This run uses the IHP SG13G2 PDK with a modified .lib file. The gates' delay, capacitance and power values were changed, so the results differ from those of the original IHP SG13G2. The other PDK files (.lef, .gds, wire RC) are unchanged.

File: src/rtl/lfsr_pkg.sv
// Shared types and helpers for the LFSR PRNG arbiter.
package lfsr_pkg;

    // Arbiter phase: warm-up steps the LFSR blindly, serve hands out words.
    typedef enum logic [0:0] {
        ST_WARMUP = 1'b0,
        ST_SERVE  = 1'b1
    } arb_state_e;

    // Ceiling log2; clog2(1) = 0.
    function automatic int unsigned clog2(input int unsigned value);
        int unsigned result;
        int unsigned span;
        result = 0;
        span   = 1;
        while (span < value) begin
            span   = span << 1;
            result = result + 1;
        end
        return result;
    endfunction

endpackage

File: src/rtl/lfsr_step_core.sv
// LFSR state register: shift-left with parity feedback, seed mixing and lockup guard.
module lfsr_step_core #(
    parameter int unsigned         REG_BITS = 16,
    parameter logic [REG_BITS-1:0] INIT     = REG_BITS'(1)
) (
    input  logic                clk,
    input  logic                rst,
    input  logic                step_en,
    input  logic                load_init,
    input  logic [REG_BITS-1:0] seed_applied,
    output logic [REG_BITS-1:0] state
);

    logic [REG_BITS-1:0] state_q;
    logic [REG_BITS-1:0] state_d;
    logic [REG_BITS-1:0] shifted;
    logic                fb;

    // Next LFSR value: reload wins over a step; an all-zero result is forced to 1.
    always_comb begin
        fb      = (^state_q) ^ (^seed_applied);
        shifted = {state_q[REG_BITS-2:0], fb};
        state_d = state_q;
        if (load_init) begin
            state_d = INIT;
        end else if (step_en) begin
            state_d = (shifted == '0) ? REG_BITS'(1) : shifted;
        end
    end

    // State register.
    always_ff @(posedge clk or posedge rst) begin
        if (rst) begin
            state_q <= INIT;
        end else begin
            state_q <= state_d;
        end
    end

    assign state = state_q;

endmodule

File: src/rtl/lfsr_prng_arbiter.sv
// Round-robin arbiter handing one fresh LFSR word per grant, after a seeded warm-up.
module lfsr_prng_arbiter
    import lfsr_pkg::*;
#(
    parameter int unsigned         NUM_REQ  = 4,
    parameter int unsigned         REG_BITS = 16,
    parameter logic [REG_BITS-1:0] INIT     = REG_BITS'(1),
    parameter int unsigned         WARMUP   = 32
) (
    input  logic                clk,
    input  logic                rst,
    input  logic [REG_BITS-1:0] seed_in,
    input  logic                seed_load,
    input  logic [NUM_REQ-1:0]  req,
    output logic [NUM_REQ-1:0]  gnt,
    output logic [REG_BITS-1:0] prng_out,
    output logic                busy
);

    localparam int unsigned      PTR_W    = (clog2(NUM_REQ) < 1) ? 1 : clog2(NUM_REQ);
    localparam int unsigned      CNT_W    = clog2(WARMUP) + 1;
    localparam logic [CNT_W-1:0] CNT_LAST = CNT_W'(WARMUP - 1);
    localparam logic [PTR_W-1:0] PTR_LAST = PTR_W'(NUM_REQ - 1);

    arb_state_e          state_q, state_d;
    logic [CNT_W-1:0]    cnt_q, cnt_d;
    logic [REG_BITS-1:0] seed_q, seed_d;
    logic [PTR_W-1:0]    ptr_q, ptr_d;
    logic [NUM_REQ-1:0]  gnt_q, gnt_d;
    logic [REG_BITS-1:0] prng_q, prng_d;
    logic                busy_q, busy_d;

    logic                step_en;
    logic                load_init;
    logic [REG_BITS-1:0] seed_applied;
    logic [REG_BITS-1:0] lfsr_state;

    logic                pick_valid;
    logic [PTR_W-1:0]    pick_idx;
    logic [PTR_W-1:0]    cand;
    int unsigned         cand_sum;

    lfsr_step_core #(
        .REG_BITS (REG_BITS),
        .INIT     (INIT)
    ) u_core (
        .clk          (clk),
        .rst          (rst),
        .step_en      (step_en),
        .load_init    (load_init),
        .seed_applied (seed_applied),
        .state        (lfsr_state)
    );

    // First requester at or after the pointer, wrapping modulo NUM_REQ.
    always_comb begin
        pick_valid = 1'b0;
        pick_idx   = '0;
        cand       = '0;
        cand_sum   = 0;
        for (int unsigned k = 0; k < NUM_REQ; k++) begin
            cand_sum = 32'(ptr_q) + k;
            if (cand_sum >= NUM_REQ) begin
                cand_sum = cand_sum - NUM_REQ;
            end
            cand = PTR_W'(cand_sum);
            if (!pick_valid && req[cand]) begin
                pick_valid = 1'b1;
                pick_idx   = cand;
            end
        end
    end

    // Phase sequencing, grant decision and LFSR step control; reseed overrides all.
    always_comb begin
        state_d      = state_q;
        cnt_d        = cnt_q;
        seed_d       = seed_q;
        ptr_d        = ptr_q;
        gnt_d        = '0;
        prng_d       = prng_q;
        step_en      = 1'b0;
        load_init    = 1'b0;
        seed_applied = '0;

        if (seed_load) begin
            seed_d    = seed_in;
            load_init = 1'b1;
            cnt_d     = '0;
            state_d   = ST_WARMUP;
        end else begin
            case (state_q)
                ST_WARMUP: begin
                    step_en      = 1'b1;
                    seed_applied = seed_q;
                    if (cnt_q == CNT_LAST) begin
                        state_d = ST_SERVE;
                    end else begin
                        cnt_d = cnt_q + CNT_W'(1);
                    end
                end
                ST_SERVE: begin
                    if (pick_valid) begin
                        gnt_d   = NUM_REQ'(1) << pick_idx;
                        prng_d  = lfsr_state;
                        step_en = 1'b1;
                        ptr_d   = (pick_idx == PTR_LAST) ? '0 : pick_idx + PTR_W'(1);
                    end
                end
                default: state_d = ST_WARMUP;
            endcase
        end

        busy_d = (state_d == ST_WARMUP);
    end

    // Control and output registers.
    always_ff @(posedge clk or posedge rst) begin
        if (rst) begin
            state_q <= ST_WARMUP;
            cnt_q   <= '0;
            seed_q  <= '0;
            ptr_q   <= '0;
            gnt_q   <= '0;
            prng_q  <= '0;
            busy_q  <= 1'b1;
        end else begin
            state_q <= state_d;
            cnt_q   <= cnt_d;
            seed_q  <= seed_d;
            ptr_q   <= ptr_d;
            gnt_q   <= gnt_d;
            prng_q  <= prng_d;
            busy_q  <= busy_d;
        end
    end

    assign gnt      = gnt_q;
    assign prng_out = prng_q;
    assign busy     = busy_q;

endmodule

File: config.mk
export PLATFORM = ihp-sg13g2
export DESIGN_NAME = lfsr_prng_arbiter
export DESIGN_NICKNAME = d
export VERILOG_FILES = /design/src/rtl/lfsr_pkg.sv /design/src/rtl/lfsr_step_core.sv /design/src/rtl/lfsr_prng_arbiter.sv
export SDC_FILE = /design/constraint.sdc
export NUM_CORES = 1
export LEC_CHECK = 0
export ABC_CLOCK_PERIOD_IN_PS = 1390
export CORE_UTILIZATION = 50
export CTS_BUF_LIST = sg13g2_buf_16
export DETAILED_ROUTE_END_ITERATION = 10
export DONT_BUFFER_PORTS = 1
export LIB_FILES = /design/modified/sg13g2_stdcell_typ_1p20V_25C.lib
export PLACE_DENSITY = 0.77
export SLEW_MARGIN = 20
export SYNTH_ARGS = -nofsm -noshare
export SYNTH_HDL_FRONTEND = slang
export SYNTH_SLANG_ARGS = --single-unit
export TNS_END_PERCENT = 100
File: constraint.sdc
create_clock -name clk -period 1.39 [get_ports clk]
set_clock_uncertainty 0.1 [all_clocks]
set_input_delay 0.278 -clock clk [delete_from_list [all_inputs] [get_ports clk]]
set_output_delay 0.278 -clock clk [all_outputs]
set_load 0.01 [all_outputs]
File: ihp-sg13g2_excerpts/config.mk
# Some lines of ihp-sg13g2/config.mk
# The design's config.mk overrides what is set with ?=.
export DONT_USE_CELLS += \
sg13g2_lgcp_1 \
sg13g2_sighold \
sg13g2_slgcp_1 \
sg13g2_dfrbp_2
export CORE_MARGIN ?= 17.5
export PLACE_DENSITY ?= 0.65
export MIN_ROUTING_LAYER    ?= Metal2
export MAX_ROUTING_LAYER    ?= Metal5
File: ihp-sg13g2_excerpts/tech.lef
# Some lines of ihp-sg13g2/lef/sg13g2_tech.lef
LAYER Metal2
  TYPE ROUTING ;
  DIRECTION VERTICAL ;
  PITCH 0.48 ;
  WIDTH 0.20 ;
END Metal2
LAYER Metal3
  TYPE ROUTING ;
  DIRECTION HORIZONTAL ;
  PITCH 0.42 ;
  WIDTH 0.20 ;
END Metal3
LAYER Metal4
  TYPE ROUTING ;
  DIRECTION VERTICAL ;
  PITCH 0.48 ;
  WIDTH 0.20 ;
END Metal4
LAYER Metal5
  TYPE ROUTING ;
  DIRECTION HORIZONTAL ;
  PITCH 0.42 ;
  WIDTH 0.20 ;
END Metal5
# Some lines of ihp-sg13g2/lef/sg13g2_stdcell.lef
SITE CoreSite
  CLASS CORE ;
  SIZE 0.48 BY 3.78 ;
END CoreSite
File: ihp-sg13g2_excerpts/setRC.tcl
# Some lines of ihp-sg13g2/setRC.tcl
# kohm/um and pF/um, for estimates until the routed wires are extracted.
set_layer_rc -layer Metal2 -resistance 2.53519E-03 -capacitance 1.69121E-04
set_layer_rc -layer Metal3 -resistance 1.54329E-03 -capacitance 1.82832E-04
set_layer_rc -layer Metal4 -resistance 6.31424E-04 -capacitance 1.66454E-04
set_layer_rc -layer Metal5 -resistance 6.84051E-04 -capacitance 8.57431E-05
set_wire_rc -signal -resistance 2.07259E-03 -capacitance 1.73072E-04
set_wire_rc -clock -resistance 2.48603E-03 -capacitance 1.44812E-04
File: ihp-sg13g2_excerpts/modified/cells.lib
/* modified .lib (not the original values) */
/* An excerpt, not the whole library; the values are the modified ones that the flow read. Cells:
   for some kinds of gate, the type with the most total area after synthesis of run 1. It also
   covers part of the worst setup path after synthesis of run 1. Some of that path's arcs have their
   delay table, with only the index points near the path's slews and loads. Where several tables fit
   an arc's edges, the slowest sets its delay; tables that set no delay on this path are left out.
   Further tables are examples, with their first few index points only. Everything else is left out.
   */
/* /design/modified/sg13g2_stdcell_typ_1p20V_25C.lib (modified) */
library (sg13g2_stdcell_typ_1p20V_25C) {
  delay_model : table_lookup;
  capacitive_load_unit (1,pf);
  leakage_power_unit : "1pW";
  time_unit : "1ns";
  voltage_unit : "1V";
  nom_voltage : 1.2;
  power_lut_template (POWER_7x7ds1) {
    variable_1 : input_transition_time;
    variable_2 : total_output_net_capacitance;
  }
  lu_table_template (TIMING_DELAY_7x7ds1) {
    variable_1 : input_net_transition;
    variable_2 : total_output_net_capacitance;
  }
  power_lut_template (passive_POWER_7x1ds1) {
    variable_1 : input_transition_time;
  }
  cell (sg13g2_a21oi_1) {
    area : 9.072;
    cell_leakage_power : 262.152;
    pin (Y) {
      direction : "output";
      function : "!((A1*A2)+B1)";
      timing () {
        related_pin : "A1";
        timing_sense : negative_unate;
        timing_type : combinational;
        cell_rise (TIMING_DELAY_7x7ds1) {
          index_1 ("0.0186, 0.0966");
          index_2 ("0.001, 0.0234");
          values ( \
            "0.0403428, 0.153685", \
            "0.0624771, 0.181599" \
          );
        }
      }
    }
    pin (A1) {
      direction : "input";
      capacitance : 0.00334545;
    }
    pin (A2) {
      direction : "input";
      capacitance : 0.00338493;
    }
    pin (B1) {
      direction : "input";
      capacitance : 0.0031949;
    }
  }
  cell (sg13g2_and2_1) {
    area : 9.072;
    cell_leakage_power : 323.384;
    pin (X) {
      direction : "output";
      function : "(A*B)";
      timing () {
        related_pin : "A";
        timing_sense : positive_unate;
        timing_type : combinational;
        cell_rise (TIMING_DELAY_7x7ds1) {
          index_1 ("0.0186, 0.0966, 0.174");
          index_2 ("0.001, 0.0234, 0.039");
          values ( \
            "0.0576788, 0.117521, 0.155543", \
            "0.0856839, 0.146373, 0.184329", \
            "0.104062, 0.16547, 0.203622" \
          );
        }
      }
    }
    pin (A) {
      direction : "input";
      capacitance : 0.00340703;
    }
    pin (B) {
      direction : "input";
      capacitance : 0.0033984;
    }
  }
  cell (sg13g2_buf_1) {
    area : 7.2576;
    cell_leakage_power : 205.19;
    pin (X) {
      direction : "output";
      function : "A";
      timing () {
        related_pin : "A";
        timing_sense : positive_unate;
        timing_type : combinational;
        cell_rise (TIMING_DELAY_7x7ds1) {
          index_1 ("0.0186, 0.0966, 0.174");
          index_2 ("0.001, 0.0234");
          values ( \
            "0.0328026, 0.0761079", \
            "0.054763, 0.0984905", \
            "0.0685001, 0.112714" \
          );
        }
      }
    }
    pin (A) {
      direction : "input";
      capacitance : 0.0026029;
    }
  }
  cell (sg13g2_dfrbpq_1) {
    area : 48.9888;
    cell_leakage_power : 1424.34;
    pin (Q) {
      direction : "output";
      function : "IQ";
      timing () {
        related_pin : "CLK";
        timing_sense : non_unate;
        timing_type : rising_edge;
        cell_rise (TIMING_DELAY_7x7ds1) {
          index_1 ("0.0186, 0.0966, 0.174");
          index_2 ("0.001, 0.0234");
          values ( \
            "0.187574, 0.265867", \
            "0.23266, 0.311642", \
            "0.263462, 0.3423" \
          );
        }
      }
    }
    pin (CLK) {
      direction : "input";
      capacitance : 0.00265889;
      internal_power () {
        rise_power (passive_POWER_7x1ds1) {
          index_1 ("0.0186, 0.0966");
          values ( \
            "0.00684902, 0.00660951" \
          );
        }
      }
    }
    pin (D) {
      direction : "input";
      capacitance : 0.00136284;
    }
    pin (RESET_B) {
      direction : "input";
      capacitance : 0.00488319;
    }
    ff (IQ,IQN) {
      clear : "RESET_B'";
      clocked_on : "CLK";
      next_state : "D";
    }
  }
  cell (sg13g2_inv_1) {
    area : 5.4432;
    cell_leakage_power : 178.929;
    pin (Y) {
      direction : "output";
      function : "!(A)";
      timing () {
        related_pin : "A";
        timing_sense : negative_unate;
        timing_type : combinational;
        cell_rise (TIMING_DELAY_7x7ds1) {
          index_1 ("0.0186, 0.0966");
          index_2 ("0.001, 0.0234");
          values ( \
            "0.0164518, 0.0679175", \
            "0.0318667, 0.101903" \
          );
        }
      }
    }
    pin (A) {
      direction : "input";
      capacitance : 0.00283878;
    }
  }
  cell (sg13g2_mux2_1) {
    area : 18.144;
    cell_leakage_power : 588.75;
    pin (X) {
      direction : "output";
      function : "(!S*A0)+(S*A1)";
      timing () {
        related_pin : "A0";
        timing_sense : positive_unate;
        timing_type : combinational;
        cell_rise (TIMING_DELAY_7x7ds1) {
          index_1 ("0.0186, 0.0966, 0.174");
          index_2 ("0.001, 0.0234");
          values ( \
            "0.0513233, 0.0972002", \
            "0.0743939, 0.120487", \
            "0.0900933, 0.136767" \
          );
        }
      }
      internal_power () {
        related_pin : "S";
        rise_power (POWER_7x7ds1) {
          index_1 ("0.0186, 0.0966, 0.174");
          index_2 ("0.001, 0.0234");
          values ( \
            "0.00571837, 0.00595814", \
            "0.00566082, 0.00588844", \
            "0.00564116, 0.00582418" \
          );
        }
      }
    }
    pin (A0) {
      direction : "input";
      capacitance : 0.00269713;
    }
    pin (A1) {
      direction : "input";
      capacitance : 0.00279807;
    }
    pin (S) {
      direction : "input";
      capacitance : 0.0048988;
    }
  }
  cell (sg13g2_nand2b_1) {
    area : 9.072;
    cell_leakage_power : 263.667;
    pin (Y) {
      direction : "output";
      function : "!(!A_N*B)";
    }
    pin (A_N) {
      direction : "input";
      capacitance : 0.00260093;
    }
    pin (B) {
      direction : "input";
      capacitance : 0.00350943;
    }
  }
  cell (sg13g2_nand3b_1) {
    area : 12.7008;
    pin (Y) {
      direction : "output";
      function : "!(!A_N*B*C)";
      timing () {
        related_pin : "B";
        timing_sense : negative_unate;
        timing_type : combinational;
        cell_rise (TIMING_DELAY_7x7ds1) {
          index_1 ("0.0186, 0.0966");
          index_2 ("0.001, 0.0234");
          values ( \
            "0.0323858, 0.103502", \
            "0.0633113, 0.151638" \
          );
        }
      }
    }
    pin (A_N) {
      direction : "input";
      capacitance : 0.00257817;
    }
    pin (B) {
      direction : "input";
      capacitance : 0.00344878;
    }
    pin (C) {
      direction : "input";
      capacitance : 0.00346821;
    }
  }
  cell (sg13g2_nand4_1) {
    area : 10.8864;
    pin (Y) {
      direction : "output";
      function : "!(A*B*C*D)";
      timing () {
        related_pin : "D";
        timing_sense : negative_unate;
        timing_type : combinational;
        cell_fall (TIMING_DELAY_7x7ds1) {
          index_1 ("0.0186, 0.0966");
          index_2 ("0.001, 0.0234, 0.039");
          values ( \
            "0.0920815, 0.289588, 0.425617", \
            "0.120761, 0.321883, 0.458313" \
          );
        }
      }
    }
    pin (A) {
      direction : "input";
      capacitance : 0.00333039;
    }
    pin (B) {
      direction : "input";
      capacitance : 0.00349199;
    }
    pin (C) {
      direction : "input";
      capacitance : 0.00351372;
    }
    pin (D) {
      direction : "input";
      capacitance : 0.00347923;
    }
  }
  cell (sg13g2_nor2b_1) {
    area : 9.072;
    cell_leakage_power : 246.188;
    pin (Y) {
      direction : "output";
      function : "!(A+!B_N)";
      timing () {
        related_pin : "A";
        timing_sense : negative_unate;
        timing_type : combinational;
        cell_rise (TIMING_DELAY_7x7ds1) {
          index_1 ("0.0186, 0.0966");
          index_2 ("0.001, 0.0234, 0.039");
          values ( \
            "0.0286108, 0.136151, 0.209187", \
            "0.0471858, 0.164722, 0.237851" \
          );
        }
      }
    }
    pin (A) {
      direction : "input";
      capacitance : 0.00362512;
    }
    pin (B_N) {
      direction : "input";
      capacitance : 0.00280975;
    }
  }
  cell (sg13g2_o21ai_1) {
    area : 9.072;
    cell_leakage_power : 207.69;
    pin (Y) {
      direction : "output";
      function : "!((A1+A2)*B1)";
      timing () {
        related_pin : "A1";
        timing_sense : negative_unate;
        timing_type : combinational;
        cell_rise (TIMING_DELAY_7x7ds1) {
          index_1 ("0.0186, 0.0966, 0.174");
          index_2 ("0.001, 0.0234");
          values ( \
            "0.0561469, 0.187847", \
            "0.0800926, 0.215067", \
            "0.0956626, 0.238363" \
          );
        }
      }
    }
    pin (A1) {
      direction : "input";
      capacitance : 0.0032704;
    }
    pin (A2) {
      direction : "input";
      capacitance : 0.00324038;
    }
    pin (B1) {
      direction : "input";
      capacitance : 0.00311334;
    }
  }
  cell (sg13g2_or4_2) {
    area : 16.3296;
    cell_leakage_power : 467.734;
    pin (X) {
      direction : "output";
      function : "(A+B+C+D)";
      timing () {
        related_pin : "A";
        timing_sense : positive_unate;
        timing_type : combinational;
        cell_rise (TIMING_DELAY_7x7ds1) {
          index_1 ("0.0186, 0.0966, 0.174");
          index_2 ("0.001, 0.0468");
          values ( \
            "0.0738292, 0.14567", \
            "0.116944, 0.189022", \
            "0.14833, 0.222119" \
          );
        }
      }
    }
    pin (A) {
      direction : "input";
      capacitance : 0.00297879;
    }
    pin (B) {
      direction : "input";
      capacitance : 0.00289435;
    }
    pin (C) {
      direction : "input";
      capacitance : 0.00285766;
    }
    pin (D) {
      direction : "input";
      capacitance : 0.00275855;
    }
  }
  cell (sg13g2_xnor2_1) {
    area : 14.5152;
    cell_leakage_power : 494.708;
    pin (Y) {
      direction : "output";
      function : "!(A^B)";
      timing () {
        related_pin : "A";
        timing_sense : positive_unate;
        timing_type : combinational;
        when : "B";
        cell_rise (TIMING_DELAY_7x7ds1) {
          index_1 ("0.0186, 0.0966, 0.174, 0.3294");
          index_2 ("0.001, 0.0234, 0.039");
          values ( \
            "0.0663616, 0.128222, 0.167587", \
            "0.0945581, 0.157314, 0.196874", \
            "0.113846, 0.177613, 0.217325", \
            "0.141722, 0.207505, 0.247237" \
          );
        }
      }
      timing () {
        related_pin : "A";
        timing_sense : non_unate;
        timing_type : combinational;
        cell_rise (TIMING_DELAY_7x7ds1) {
          index_1 ("0.0186, 0.0966, 0.174");
          index_2 ("0.001, 0.0234, 0.039");
          values ( \
            "0.0495005, 0.169638, 0.251476", \
            "0.0745634, 0.198911, 0.28108", \
            "0.090133, 0.224194, 0.307073" \
          );
        }
      }
      internal_power () {
        related_pin : "B";
        rise_power (POWER_7x7ds1) {
          index_1 ("0.0186, 0.0966, 0.174");
          index_2 ("0.001, 0.0234, 0.039");
          values ( \
            "0.00668191, 0.00665414, 0.00650255", \
            "0.00639867, 0.0065311, 0.00649892", \
            "0.00640336, 0.00654281, 0.00649662" \
          );
        }
      }
    }
    pin (A) {
      direction : "input";
      capacitance : 0.0053407;
    }
    pin (B) {
      direction : "input";
      capacitance : 0.00483389;
    }
  }
  cell (sg13g2_xor2_1) {
    area : 14.5152;
    pin (X) {
      direction : "output";
      function : "(A^B)";
      timing () {
        related_pin : "A";
        timing_sense : positive_unate;
        timing_type : combinational;
        when : "!B";
        cell_rise (TIMING_DELAY_7x7ds1) {
          index_1 ("0.0186, 0.0966");
          index_2 ("0.001, 0.0234, 0.039");
          values ( \
            "0.0653702, 0.187132, 0.269443", \
            "0.0989188, 0.220064, 0.302579" \
          );
        }
      }
    }
    pin (A) {
      direction : "input";
      capacitance : 0.00545801;
    }
    pin (B) {
      direction : "input";
      capacitance : 0.00487883;
    }
  }
}
# results with the modified .lib
# ---- Use of the excerpt's cells after synthesis of run 1
# cell_type count total_area_um2
set synth_cells_by_type {}
lappend synth_cells_by_type {dfrbpq_1 62 3037.3}
lappend synth_cells_by_type {mux2_1 43 780.2}
lappend synth_cells_by_type {xnor2_1 28 406.4}
lappend synth_cells_by_type {nor2b_1 17 154.2}
lappend synth_cells_by_type {xor2_1 6 87.1}
lappend synth_cells_by_type {o21ai_1 7 63.5}
lappend synth_cells_by_type {a21oi_1 6 54.4}
lappend synth_cells_by_type {inv_1 10 54.4}
lappend synth_cells_by_type {nand2b_1 6 54.4}
lappend synth_cells_by_type {buf_1 7 50.8}
lappend synth_cells_by_type {nand4_1 2 21.8}
lappend synth_cells_by_type {and2_1 2 18.1}
lappend synth_cells_by_type {or4_2 1 16.3}
lappend synth_cells_by_type {nand3b_1 1 12.7}
lappend synth_cells_by_type {{types not in the excerpt (14)} 35 344.7}
lappend synth_cells_by_type {{all cells} 233 5156.5}

# ---- Cell delays on the worst setup path before layout of run 1
# OpenSTA, ideal clock, no wires.
dict set report synth_path_start {
  kind {flip-flop to flip-flop}
  launch_clock_arrival_ns 0.0000
}
# cell_type pins edges input_transition_ns load_pF arc_delay_ns t_out_ns
set synth_arcs {}
lappend synth_arcs {dfrbpq_1 {CLK to Q} {rise to rise} 0.0000 0.0175 0.2343 0.2343}
lappend synth_arcs {xor2_1 {A to X} {rise to rise} 0.0965 0.0054 0.1225 0.3568}
lappend synth_arcs {xnor2_1 {A to Y} {rise to rise} 0.0701 0.0054 0.0972 0.4540}
lappend synth_arcs {xnor2_1 {A to Y} {rise to rise} 0.0748 0.0116 0.1261 0.5802}
lappend synth_arcs {xnor2_1 {A to Y} {rise to rise} 0.1186 0.0036 0.1074 0.6876}
lappend synth_arcs {nand4_1 {D to Y} {rise to fall} 0.0687 0.0033 0.1313 0.8188}
lappend synth_arcs {nand3b_1 {B to Y} {fall to rise} 0.0885 0.0014 0.0615 0.8803}
dict set report synth_path_end {
  t_arrival_ns 0.8803
  required_time_ns 1.1423
  slack_ns 0.2620
}

# results with the modified .lib
==> out/results.tsv, run 1 <==
stage	metric	value	unit
outcome	status	finished with violations	
outcome	violations	fanout limit	
hold_path	hold-path-cell-count	1	
floorplanning	die_h	136.6	um
setup_path	rr_worst_depth	6	
grt	grt_overflow_total	0	
sta	finalSetupTns	0	ns
sta	maxSlewHeadroom	90.80	%
floorplanning	chipWidth	136.6	um
routing	drt_iter0_markers	111	
setup_path	crit_slowest_cell	dfrbpq_1	
sta	max_freq	0.7920	GHz
power	pwr_density_cell	595.4	mW/mm^2
cts	cts_hold_buffers	0	
floorplanning	core_area	0.009954	mm^2
finish	drive_gt1_share	9.023	%
power	comb_power_share	8.4	%
power	ir_drop	0.005568	V
sta	max_slew.worst_pin.slew	0.2307	ns
yosys	ys_top_cells_by_area	dfrbpq_1 59%, mux2_1 15%, xnor2_1 7.9%	
sta	period_minus_slack	1.263	ns
yosys	yosys-top-cells-count	62 x dfrbpq_1, 43 x mux2_1, 28 x xnor2_1	
finish	final_net_count	289	
cts	path_clk_slew	0.01	ns
floorplanning	nWellTaps	0	
routing	ant_nets	0	
cts	clk_latency	0.14	ns
grt	first_global_vias	1724	
routing	metal3_wirelength	3141	um
finish	antenna_cells	0	
routing	wl_metal4	104	um
hold_path	min_path_type	primary input to register	
routing	via_count	1614	
power	leakagePower	0.7717	uW
grt	grt_max_degree	40	
floorplanning	placementRows	26	
place	gp_congestion	0.4903	
yosys	syn_area	0.005157	mm^2
yosys	synth.most_common_cell	dfrbpq_1	
setup_path	worstSetupEndpointType	register	
power	clockPowerShare	46.7	%
power	seqPwrFrac	44.9	%
setup_path	path_cells	xnor2_1 > xnor2_1 > xnor2_1 > xnor2_1 > nand4_1 > nand3b_1	
setup_path	critPathBufInv	0	
power	switchingPower	860.4	uW
yosys	yosys.cell_types.count	28	
cts	tritoncts	built	
setup_path	rr_endpoint	u_core.state[0]	
yosys	yosysTopAreaCellShare	58.90	%
setup_path	cp-start-kind	register	
cts	postCtsResizedCells	0	
routing	drc_errors	0	
yosys	syn_inst	233	
yosys	ys_seq_elements	62	
floorplanning	dieArea	0.01865	mm^2
yosys	yosys_warnings	1	
place	dp_cells	247	
hold_path	hp-start	seed_load	
power	power.total	3600	uW
grt	grt_pass1_wl	11120	um
cts	post_cts.repair.setup_buffers	0	
routing	wl_per_cell	26.25	um
setup_path	crit_type	register to register	
sta	finalSetupViolCount	0	
sta	drv_fanout	1	
setup_path	path_depth	6	
power	switching_share	23.90	%
setup_path	crit_fanout	5	
setup_path	reg2reg_from	u_core.state[10]	
cts	clock_path_buffers	2	
routing	dr.pass1.iters	4	
setup_path	cp_common_cell	xnor2_1	
yosys	yosysTopAreaCell	dfrbpq_1	
yosys	seq_area_frac_synth	58.90	%
yosys	avgSynthCellArea	22.13	um^2
setup_path	arrival	1.15	ns
routing	viasPerCell	6.068	
hold_path	hold_path_end	cnt_q[2]	
setup_path	r2r_slack	0.13	ns
run	maxCapViolCount	0	
setup_path	slowest_delay	0.28	ns
cts	cts-root-buf	buf_16	
cts	cts.sinks	62	
sta	timing.hold.ws	0.1032	ns
power	internal_power	2739	uW
cts	cts_buffers	17	
routing	metal2_length	3736	um
setup_path	worstPathRequired	1.28	ns
yosys	synth_nets	256	
sta	hold_viol	0	
finish	fin_cells	266	
grt	grtUsageTotal	5.722	%
grt	antenna_found_initial	0	
yosys	synthFlopType	dfrbpq_1	
cts	htree_levels	4	
finish	syn_to_final_growth	17.24	%
floorplanning	io_pins	44	
sta	period_share	90.84	%
routing	wirelength	6983	um
sta	rsz0062_at_grt	false	
floorplanning	start_util	51.80	%
sta	maxSlewViolCount	0	
place	portBuffers	0	
place	hpwl	5149	um
setup_path	crit_family	XOR/XNOR gates	
[per-stage QoR]
stage                     utilization (%)  cell area (um^2)  worst slack [ns]
final                               60.74              6046            0.1274
after CTS                           60.74              6046            0.1146
after global routing                60.74              6046           0.01700
after floorplan                         -              5158            0.2620
after detailed placement            52.88              5264            0.1353
after global placement              52.88              5264            0.1586
[layer usage]
| metal | share of wire [%] | up-vias | track usage [%] |
|---|---|---|---|
| Metal4 | 1.5 | 0 | 0 |
| Metal3 | 45 | 20 | 9.029 |
| Metal2 | 54 | 684 | 14.47 |
| Metal1 | - | 910 | - |
| Metal5 | 0 | - | 0 |
[worst reg2reg max path, stage by stage (launching register included)]
cell      delay [ns]
dfrbpq_1        0.28
xnor2_1         0.12
xnor2_1         0.10
xnor2_1         0.16
xnor2_1         0.12
nand4_1         0.15
nand3b_1        0.08
[worst max path at each step]
stage,startpoint,endpoint
6_report,u_core.state[10],u_core.state[0]
5_1_grt,u_core.state[12],u_core.state[0]
4_1_cts,u_core.state[2],u_core.state[0]
3_5_place_dp,req[2],u_core.state[9]
3_3_place_gp,req[2],u_core.state[9]
2_1_floorplan,u_core.state[1],u_core.state[0]
[area by class of cell]
cell class | count | area (um^2)
multi-input combinational | 153 | 2005
timing repair buffer | 22 | 165.1
inverter | 10 | 56.25
clock inverter | 2 | 10.89
fill | 469 | 3908
sequential | 62 | 3037
clock buffer | 17 | 771.1
[power groups by stage]
stage	combinational (uW)	sequential, uW	clock [uW]
final	301	1620	1680
after global routing	343	1630	1780
after CTS	305	1620	1710
after detailed placement	302	1630	0
after global placement	296	1620	0
after floorplan	258	1610	0
[registers in the layout (all words and copies together), names as in the netlist]
register,cells
prng_out,16
seed_q,16
ptr_q,2
state_q,1
gnt,4
u_core.state,16
cnt_q,6
busy,1
[logic make-up after synthesis]
logic type / share of synthesized area, %
DFF: 58.90
and+or+nand+nor: 10.13
muxes: 15.90
xor gates and xnor gates: 9.571
buffers and inverters: 2.217
AOI/OAI and AO/OA: 3.272
[layout by cell type (no fill, tap or decap), types with 3 or more instances in the layout]
master and instances:
nor2b_1 17, xor2_1 6, nor2_1 12, nand2b_1 6, o21ai_1 7, dfrbpq_1 62, buf_16 17, xnor2_1 28
buf_2 3, mux2_1 43, inv_1 11, nand2_1 4, a21oi_1 6, buf_1 19, nor4_1 3, nor3_1 3
Note: power is estimated with default switching activity, not from simulation.
==> run 2, diff against run 1 <==
- ABC_AREA: default -> 1
- REMOVE_ABC_BUFFERS: default -> 1
# results with the modified .lib
==> run 2 against run 1 <==
Against the previous run: largest cell class unchanged; via count grew 27%; largest power group is now sequential cells; the flow still finishes with violations (fanout limit); register-to-register slack barely moved; worst hold slack gained 0.023 ns; global-route usage rose by 0.68 points; critical path type unchanged; flip-flop and latch count did not move; final cell count grew 30%; worst setup slack lost 0.014 ns.
==> out/results.tsv, run 2 <==
stage	metric	value	unit	change
floorplanning	dieArea	0.01932	mm^2	+3.6%
setup_path	crit_family	simple AND/OR/NAND/NOR gates		
setup_path	crit_slowest_cell	dfrbpq_2		
grt	grt_pass1_wl	13690	um	+23%
finish	final_common_cell	dfrbpq_1		
finish	most-common-layout-cells	61 x dfrbpq_1, 54 x inv_1, 37 x a21oi_1		
outcome	violations	fanout limit		
grt	grtUsageTotal	6.397	%	+0.68 points
yosys	ys_seq_elements	62		unchanged
place	hpwl	6019	um	+17%
setup_path	arrival	1.17	ns	+0.02 ns
routing	ant_nets	0		unchanged
finish	final_core_util	60.36	%	-0.38 points
yosys	yosysTopAreaCellShare	56.17	%	-2.7 points
cts	path_clk_slew	0.01	ns	about the same
run	maxCapViolCount	0		unchanged
setup_path	path_cells	buf_4 > inv_4 > o21ai_1 > buf_1 > nor2_1 > a21oi_2 > nor2_1 > nor2_1 > a21oi_2 > nand2b_2 > nor2_1		
power	pwr_density_cell	628.0	mW/mm^2	+5.5%
setup_path	path_depth	11		+5
routing	viasPerCell	5.922		-2.4%
finish	syn_to_final_growth	18.12	%	
floorplanning	nWellTaps	0		unchanged
power	ir_drop	0.004693	V	-16%
grt	first_global_vias	2203		+28%
hold_path	hold-path-cell-count	1		unchanged
cts	clock_path_buffers	2		unchanged
routing	dr.pass1.iters	4		unchanged
setup_path	crit_path_start	ptr_q[0]		
cts	post_cts.repair.setup_buffers	0		unchanged
power	internal_power	2878	uW	+5.1%
setup_path	cp_common_cell	nor2_1		
floorplanning	core_area	0.01058	mm^2	+6.3%
finish	drive_gt1_share	11.82	%	+2.8 points
yosys	yosys_warnings	1		unchanged
yosys	synthFlopType	dfrbpq_1		
setup_path	crit_type	register to register		
floorplanning	die_h	139.0	um	+1.8%
yosys	yosys-top-cells-count	62 x dfrbpq_1, 53 x inv_1, 37 x a21oi_1		
setup_path	slowest_delay	0.23	ns	-0.05 ns
grt	antenna_found_initial	0		unchanged
yosys	yosysTopAreaCell	dfrbpq_1		
setup_path	reg2reg_from	ptr_q[0]		
yosys	yosys.cell_types.count	26		-7.1%
sta	finalSetupViolCount	0		unchanged
cts	cts_buffers	17		unchanged
setup_path	rr_endpoint	gnt[0]		
sta	max_slew.worst_pin.slew	0.1811	ns	-0.04953 ns
power	switchingPower	1132	uW	+32%
floorplanning	start_util	51.10	%	-0.71 points
power	clockPowerShare	42.1	%	-4.6 points
cts	postCtsResizedCells	0		unchanged
routing	via_count	2055		+27%
finish	antenna_cells	0		unchanged
routing	wl_per_cell	23.44	um	-11%
outcome	status	finished with violations		
power	comb_power_share	14.9	%	+6.5 points
yosys	syn_inst	311		+33%
grt	grt_overflow_total	0		unchanged
floorplanning	chipWidth	139.0	um	+1.8%
cts	htree_levels	4		unchanged
setup_path	r2r_slack	0.11	ns	about the same
cts	clk_latency	0.14	ns	about the same
place	gp_congestion	0.5051		+3.0%
yosys	ys_top_cells_by_area	dfrbpq_1 56%, xnor2_1 6.7%, a21oi_1 6.2%		
routing	wirelength	8135	um	+16%
cts	cts-root-buf	buf_16		
sta	timing.hold.ws	0.1258	ns	+0.02266 ns
grt	grt_max_degree	39		-2.5%
setup_path	worstPathRequired	1.28	ns	about the same
routing	drc_errors	0		unchanged
yosys	synth.most_common_cell	dfrbpq_1		
sta	maxSlewViolCount	0		unchanged
sta	max_freq	0.7834	GHz	-1.1%
yosys	avgSynthCellArea	17.39	um^2	-21%
power	switching_share	28.22	%	+4.3 points
sta	hold_viol	0		unchanged
finish	final_net_count	370		+28%
setup_path	critPathBufInv	3		+3
sta	rsz0062_at_grt	false		
setup_path	worstSetupEndpointType	register		
floorplanning	io_pins	44		unchanged
floorplanning	placementRows	27		+3.8%
sta	period_share	91.83	%	+0.99 points
place	portBuffers	0		unchanged
sta	drv_fanout	1		unchanged
sta	period_minus_slack	1.276	ns	+0.01380 ns
yosys	syn_area	0.005407	mm^2	+4.9%
hold_path	min_path_type	primary input to register		
power	seqPwrFrac	42.9	%	-2.0 points
setup_path	crit_path_end	gnt[0]		
setup_path	crit_fanout	7		+2
power	leakagePower	0.8211	uW	+6.4%
cts	tritoncts	built		
sta	finalSetupTns	0	ns	unchanged
yosys	seq_area_frac_synth	56.17	%	-2.7 points
cts	cts_hold_buffers	0		unchanged
cts	cts.sinks	62		unchanged
setup_path	cp-start-kind	register		
setup_path	rr_worst_depth	11		+5
routing	drt_iter0_markers	137		+23%
sta	maxSlewHeadroom	92.78	%	+2.0 points
run 2: changes by cell type in the layout (fill, tap and decap cells not counted), moves of 3 or more:
| cell | delta |
|---|---|
| mux2_1 | -26 |
| nor2b_1 | -10 |
| buf_8 | +3 |
| a21oi_1 | +31 |
| nand3_1 | +4 |
| xnor2_1 | -3 |
| inv_1 | +43 |
| nand2b_1 | -4 |
| nor2_1 | +24 |
| nor3_1 | +17 |
run 2: routing by layer:
layer / track usage (%) / up-vias / routed length, um
Metal5: 0 / - / 0
Metal4: 0 / 0 / 163
Metal3: 9.880 / 36 / 3579
Metal2: 16.52 / 900 / 4391
Metal1: - / 1119 / -
run 2: power by group through the flow:
| stage | clock network (uW) | registers, uW | logic, uW |
|---|---|---|---|
| after floorplan | 0 | 1720 | 443 |
| after global placement | 0 | 1730 | 551 |
| after detailed placement | 0 | 1730 | 574 |
| after CTS | 1710 | 1730 | 586 |
| after global routing | 1790 | 1740 | 680 |
| final | 1690 | 1720 | 600 |
run 2: worst min path at each step:
stage | start | end | slack (ns)
2_1_floorplan | cnt_q[5] | cnt_q[5] | 0.19
3_3_place_gp | cnt_q[5] | cnt_q[5] | 0.20
3_5_place_dp | cnt_q[5] | cnt_q[5] | 0.21
4_1_cts | seed_in[3] | seed_q[3] | 0.13
5_1_grt | seed_in[3] | seed_q[3] | 0.12
6_report | seed_load | cnt_q[3] | 0.13
run 2: cell families after synthesis:
logic type | count (synthesis) | share of synthesized area, %
buffers and inverters | 65 | 7.416
muxes | 19 | 6.443
DFF | 62 | 56.17
and+or+nand+nor | 89 | 13.83
AOI/OAI and AO/OA | 45 | 7.819
xor gates and xnor gates | 31 | 8.322
run 2: worst register-to-register path: stages, from the launching register on:
cell,delay [ns]
dfrbpq_2,0.23
buf_4,0.08
inv_4,0.02
o21ai_1,0.09
buf_1,0.07
nor2_1,0.04
a21oi_2,0.10
nor2_1,0.05
nor2_1,0.07
a21oi_2,0.08
nand2b_2,0.14
nor2_1,0.05
run 2: layout make-up:
| type | count | area [um^2] |
|---|---|---|
| Clock buffer | 17 | 771.1 |
| Clock inverter | 2 | 10.89 |
| Fill cell | 519 | 4195 |
| Inverter | 54 | 301.2 |
| Multi-Input combinational cell | 184 | 1989 |
| Sequential cell | 62 | 3039 |
| Timing Repair Buffer | 28 | 275.8 |
run 2: stage by stage:
| step | setup WS (ns) | cells | total power [uW] | cell area [um^2] |
|---|---|---|---|---|
| after CTS | 0.03462 | 347 | 4028 | 6363 |
| after floorplan | -0.09756 | 300 | 2163 | 5305 |
| after global placement | 0.1084 | 328 | 2280 | 5581 |
| after global routing | 0.001664 | 347 | 4216 | 6387 |
| final | 0.1136 | 347 | 4011 | 6387 |
| after detailed placement | 0.06369 | 328 | 2309 | 5581 |
==> run 3, diff against run 2 <==
- CTS_BUF_LIST: sg13g2_buf_16 -> sg13g2_buf_4 sg13g2_buf_8
# results with the modified .lib
==> run 3 against run 2 <==
Against the previous run: the flow still finishes with violations (fanout limit); non-clock buffer count is the same; final cell count stayed put; cell area down 6.0%; wire length shrank 2.5%; worst hold slack got worse by 0.091 ns; first-iteration DRC count is 17% higher; largest power group unchanged.
==> out/results.tsv, run 3 (synthesis gave the netlist of run 2 again) <==
stage	metric	value	unit	change
sta	drv_fanout	1		unchanged
setup_path	cp-start-kind	register		
hold_path	hp-start	seed_load		
outcome	violations	fanout limit		
setup_path	r2r_slack	0.11	ns	about the same
routing	via_count	2026		-1.4%
setup_path	crit_family	compound AO/OA/AOI/OAI gates		
routing	dr.pass1.iters	6		+2
grt	antenna_found_initial	0		unchanged
cts	postCtsResizedCells	0		unchanged
setup_path	critPathBufInv	3		unchanged
sta	hold_viol	0		unchanged
power	seqPwrFrac	51.9	%	+9.0 points
hold_path	min_path_type	primary input to register		
sta	rsz0062_at_grt	false		
setup_path	arrival	1.26	ns	+0.09 ns
finish	multi_input_area	0.001985	mm^2	-0.18%
setup_path	crit_type	register to register		
power	switchingPower	964.8	uW	-15%
sta	max_slew.worst_pin.slew	0.1794	ns	-0.001712 ns
grt	grt_pass1_wl	13410	um	-2.0%
sta	max_freq	0.7794	GHz	-0.51%
power	switching_share	29.11	%	+0.89 points
cts	post_cts.repair.setup_buffers	0		unchanged
sta	period_minus_slack	1.283	ns	+0.006556 ns
finish	most-common-layout-cells	61 x dfrbpq_1, 54 x inv_1, 37 x a21oi_1		
routing	drt_iter0_markers	160		+17%
setup_path	reg2reg_from	ptr_q[0]		
cts	tritoncts	built		
power	comb_power_share	18.0	%	+3.1 points
power	clockPowerShare	30.1	%	-12 points
sta	finalSetupTns	0	ns	unchanged
setup_path	worstSetupEndpointType	register		
floorplanning	nWellTaps	0		unchanged
finish	syn_to_final_growth	11.04	%	
finish	antenna_cells	0		unchanged
routing	ant_nets	0		unchanged
floorplanning	start_util	51.10	%	unchanged
power	ir_drop	0.006465	V	+38%
cts	cts_hold_buffers	0		unchanged
run	maxCapViolCount	0		unchanged
grt	grt_overflow_total	0		unchanged
place	hpwl	6019	um	unchanged
grt	grtUsageTotal	6.272	%	-0.13 points
cts	cts_buffers	17		unchanged
cts	cts.sinks	62		unchanged
floorplanning	io_pins	44		unchanged
floorplanning	chipWidth	139.0	um	unchanged
grt	first_global_vias	2173		-1.4%
setup_path	slowest_delay	0.23	ns	about the same
grt	grt_max_degree	39		unchanged
setup_path	path_cells	buf_4 > inv_4 > o21ai_1 > buf_1 > nor2_1 > a21oi_2 > nand3_1 > a21oi_2 > xor2_1 > a21oi_1		
finish	final_common_cell	dfrbpq_1		
finish	fill_cells	562		+8.3%
finish	final_net_count	370		unchanged
sta	finalSetupViolCount	0		unchanged
floorplanning	die_h	139.0	um	unchanged
setup_path	cp_common_cell	a21oi_2		
setup_path	crit_slowest_cell	dfrbpq_2		
finish	drive_gt1_share	11.53	%	-0.29 points
routing	drc_errors	0		unchanged
sta	period_share	92.30	%	+0.47 points
routing	wl_per_cell	22.85	um	-2.5%
place	portBuffers	0		unchanged
cts	htree_levels	4		unchanged
cts	path_clk_slew	0.02	ns	about the same
outcome	status	finished with violations		
routing	viasPerCell	5.839		-1.4%
sta	maxSlewViolCount	0		unchanged
routing	wirelength	7930	um	-2.5%
power	internal_power	2349	uW	-18%
cts	clock_path_buffers	2		unchanged
setup_path	crit_fanout	7		unchanged
power	pwr_density_cell	552.0	mW/mm^2	-12%
floorplanning	dieArea	0.01932	mm^2	unchanged
setup_path	crit_path_start	ptr_q[0]		
setup_path	worstPathRequired	1.37	ns	+0.09 ns
sta	maxSlewHeadroom	92.84	%	about the same
finish	regArea	0.003039	mm^2	unchanged
finish	final_core_util	56.74	%	-3.6 points
cts	clk_latency	0.22	ns	+0.08 ns
cts	cts-root-buf	buf_4		
floorplanning	core_area	0.01058	mm^2	unchanged
place	gp_congestion	0.5051		unchanged
floorplanning	placementRows	27		unchanged
power	leakagePower	0.8593	uW	+4.7%
run 3: cell types whose count changed in the layout (fill, tap and decap cells not counted):
cell,change
buf_8,+16
buf_4,+1
nand2_1,+1
buf_16,-17
nand2_2,-1
run 3: through the flow:
stage / worst slack (ns) / total power [uW] / instances / hold WS (ns) / instance area (um^2)
global placement: 0.1084 / 2280 / 328 / 0.1977 / 5581
finish: 0.1070 / 3314 / 347 / 0.03495 / 6004
CTS: 0.05510 / 3329 / 347 / 0.05244 / 5984
floorplan: -0.09756 / 2163 / 300 / 0.1874 / 5305
global route: 0.001359 / 3523 / 347 / 0.03839 / 6004
detailed placement: 0.06369 / 2309 / 328 / 0.2111 / 5581
run 3: path summary, 6_finish.rpt:
kind | end | cells after the start
setup / recovery | ptr_q[1] | 10
hold / removal | cnt_q[3] | 1
setup reg to reg | ptr_q[1] | 10
hold reg to reg | cnt_q[5] | 1
max in group asynchronous | prng_out[9] | 3
min in group asynchronous | seed_q[12] | 1
run 3: final cells by class:
class	count	area share, %
clock buffer	17	6.528
clock inverter	2	0.1813
inverter	54	5.017
multi-input combinational	184	33.06
sequential	62	50.62
timing repair buffer	28	4.594
run 3: metal layers:
metal | vias to the layer above | GRT usage (%) | routed length [um]
Metal5 | - | 0 | 0
Metal3 | 31 | 9.989 | 3636
Metal4 | 0 | 0.04824 | 90
Metal2 | 878 | 15.75 | 4203
Metal1 | 1117 | - | -
run 3: power by group through the flow:
| stage | combinational (uW) | clock [uW] | sequential [uW] |
|---|---|---|---|
| after floorplan | 443 | 0 | 1720 |
| after global placement | 551 | 0 | 1730 |
| after detailed placement | 574 | 0 | 1730 |
| after CTS | 582 | 1020 | 1730 |
| after global routing | 677 | 1110 | 1740 |
| final | 597 | 999 | 1720 |
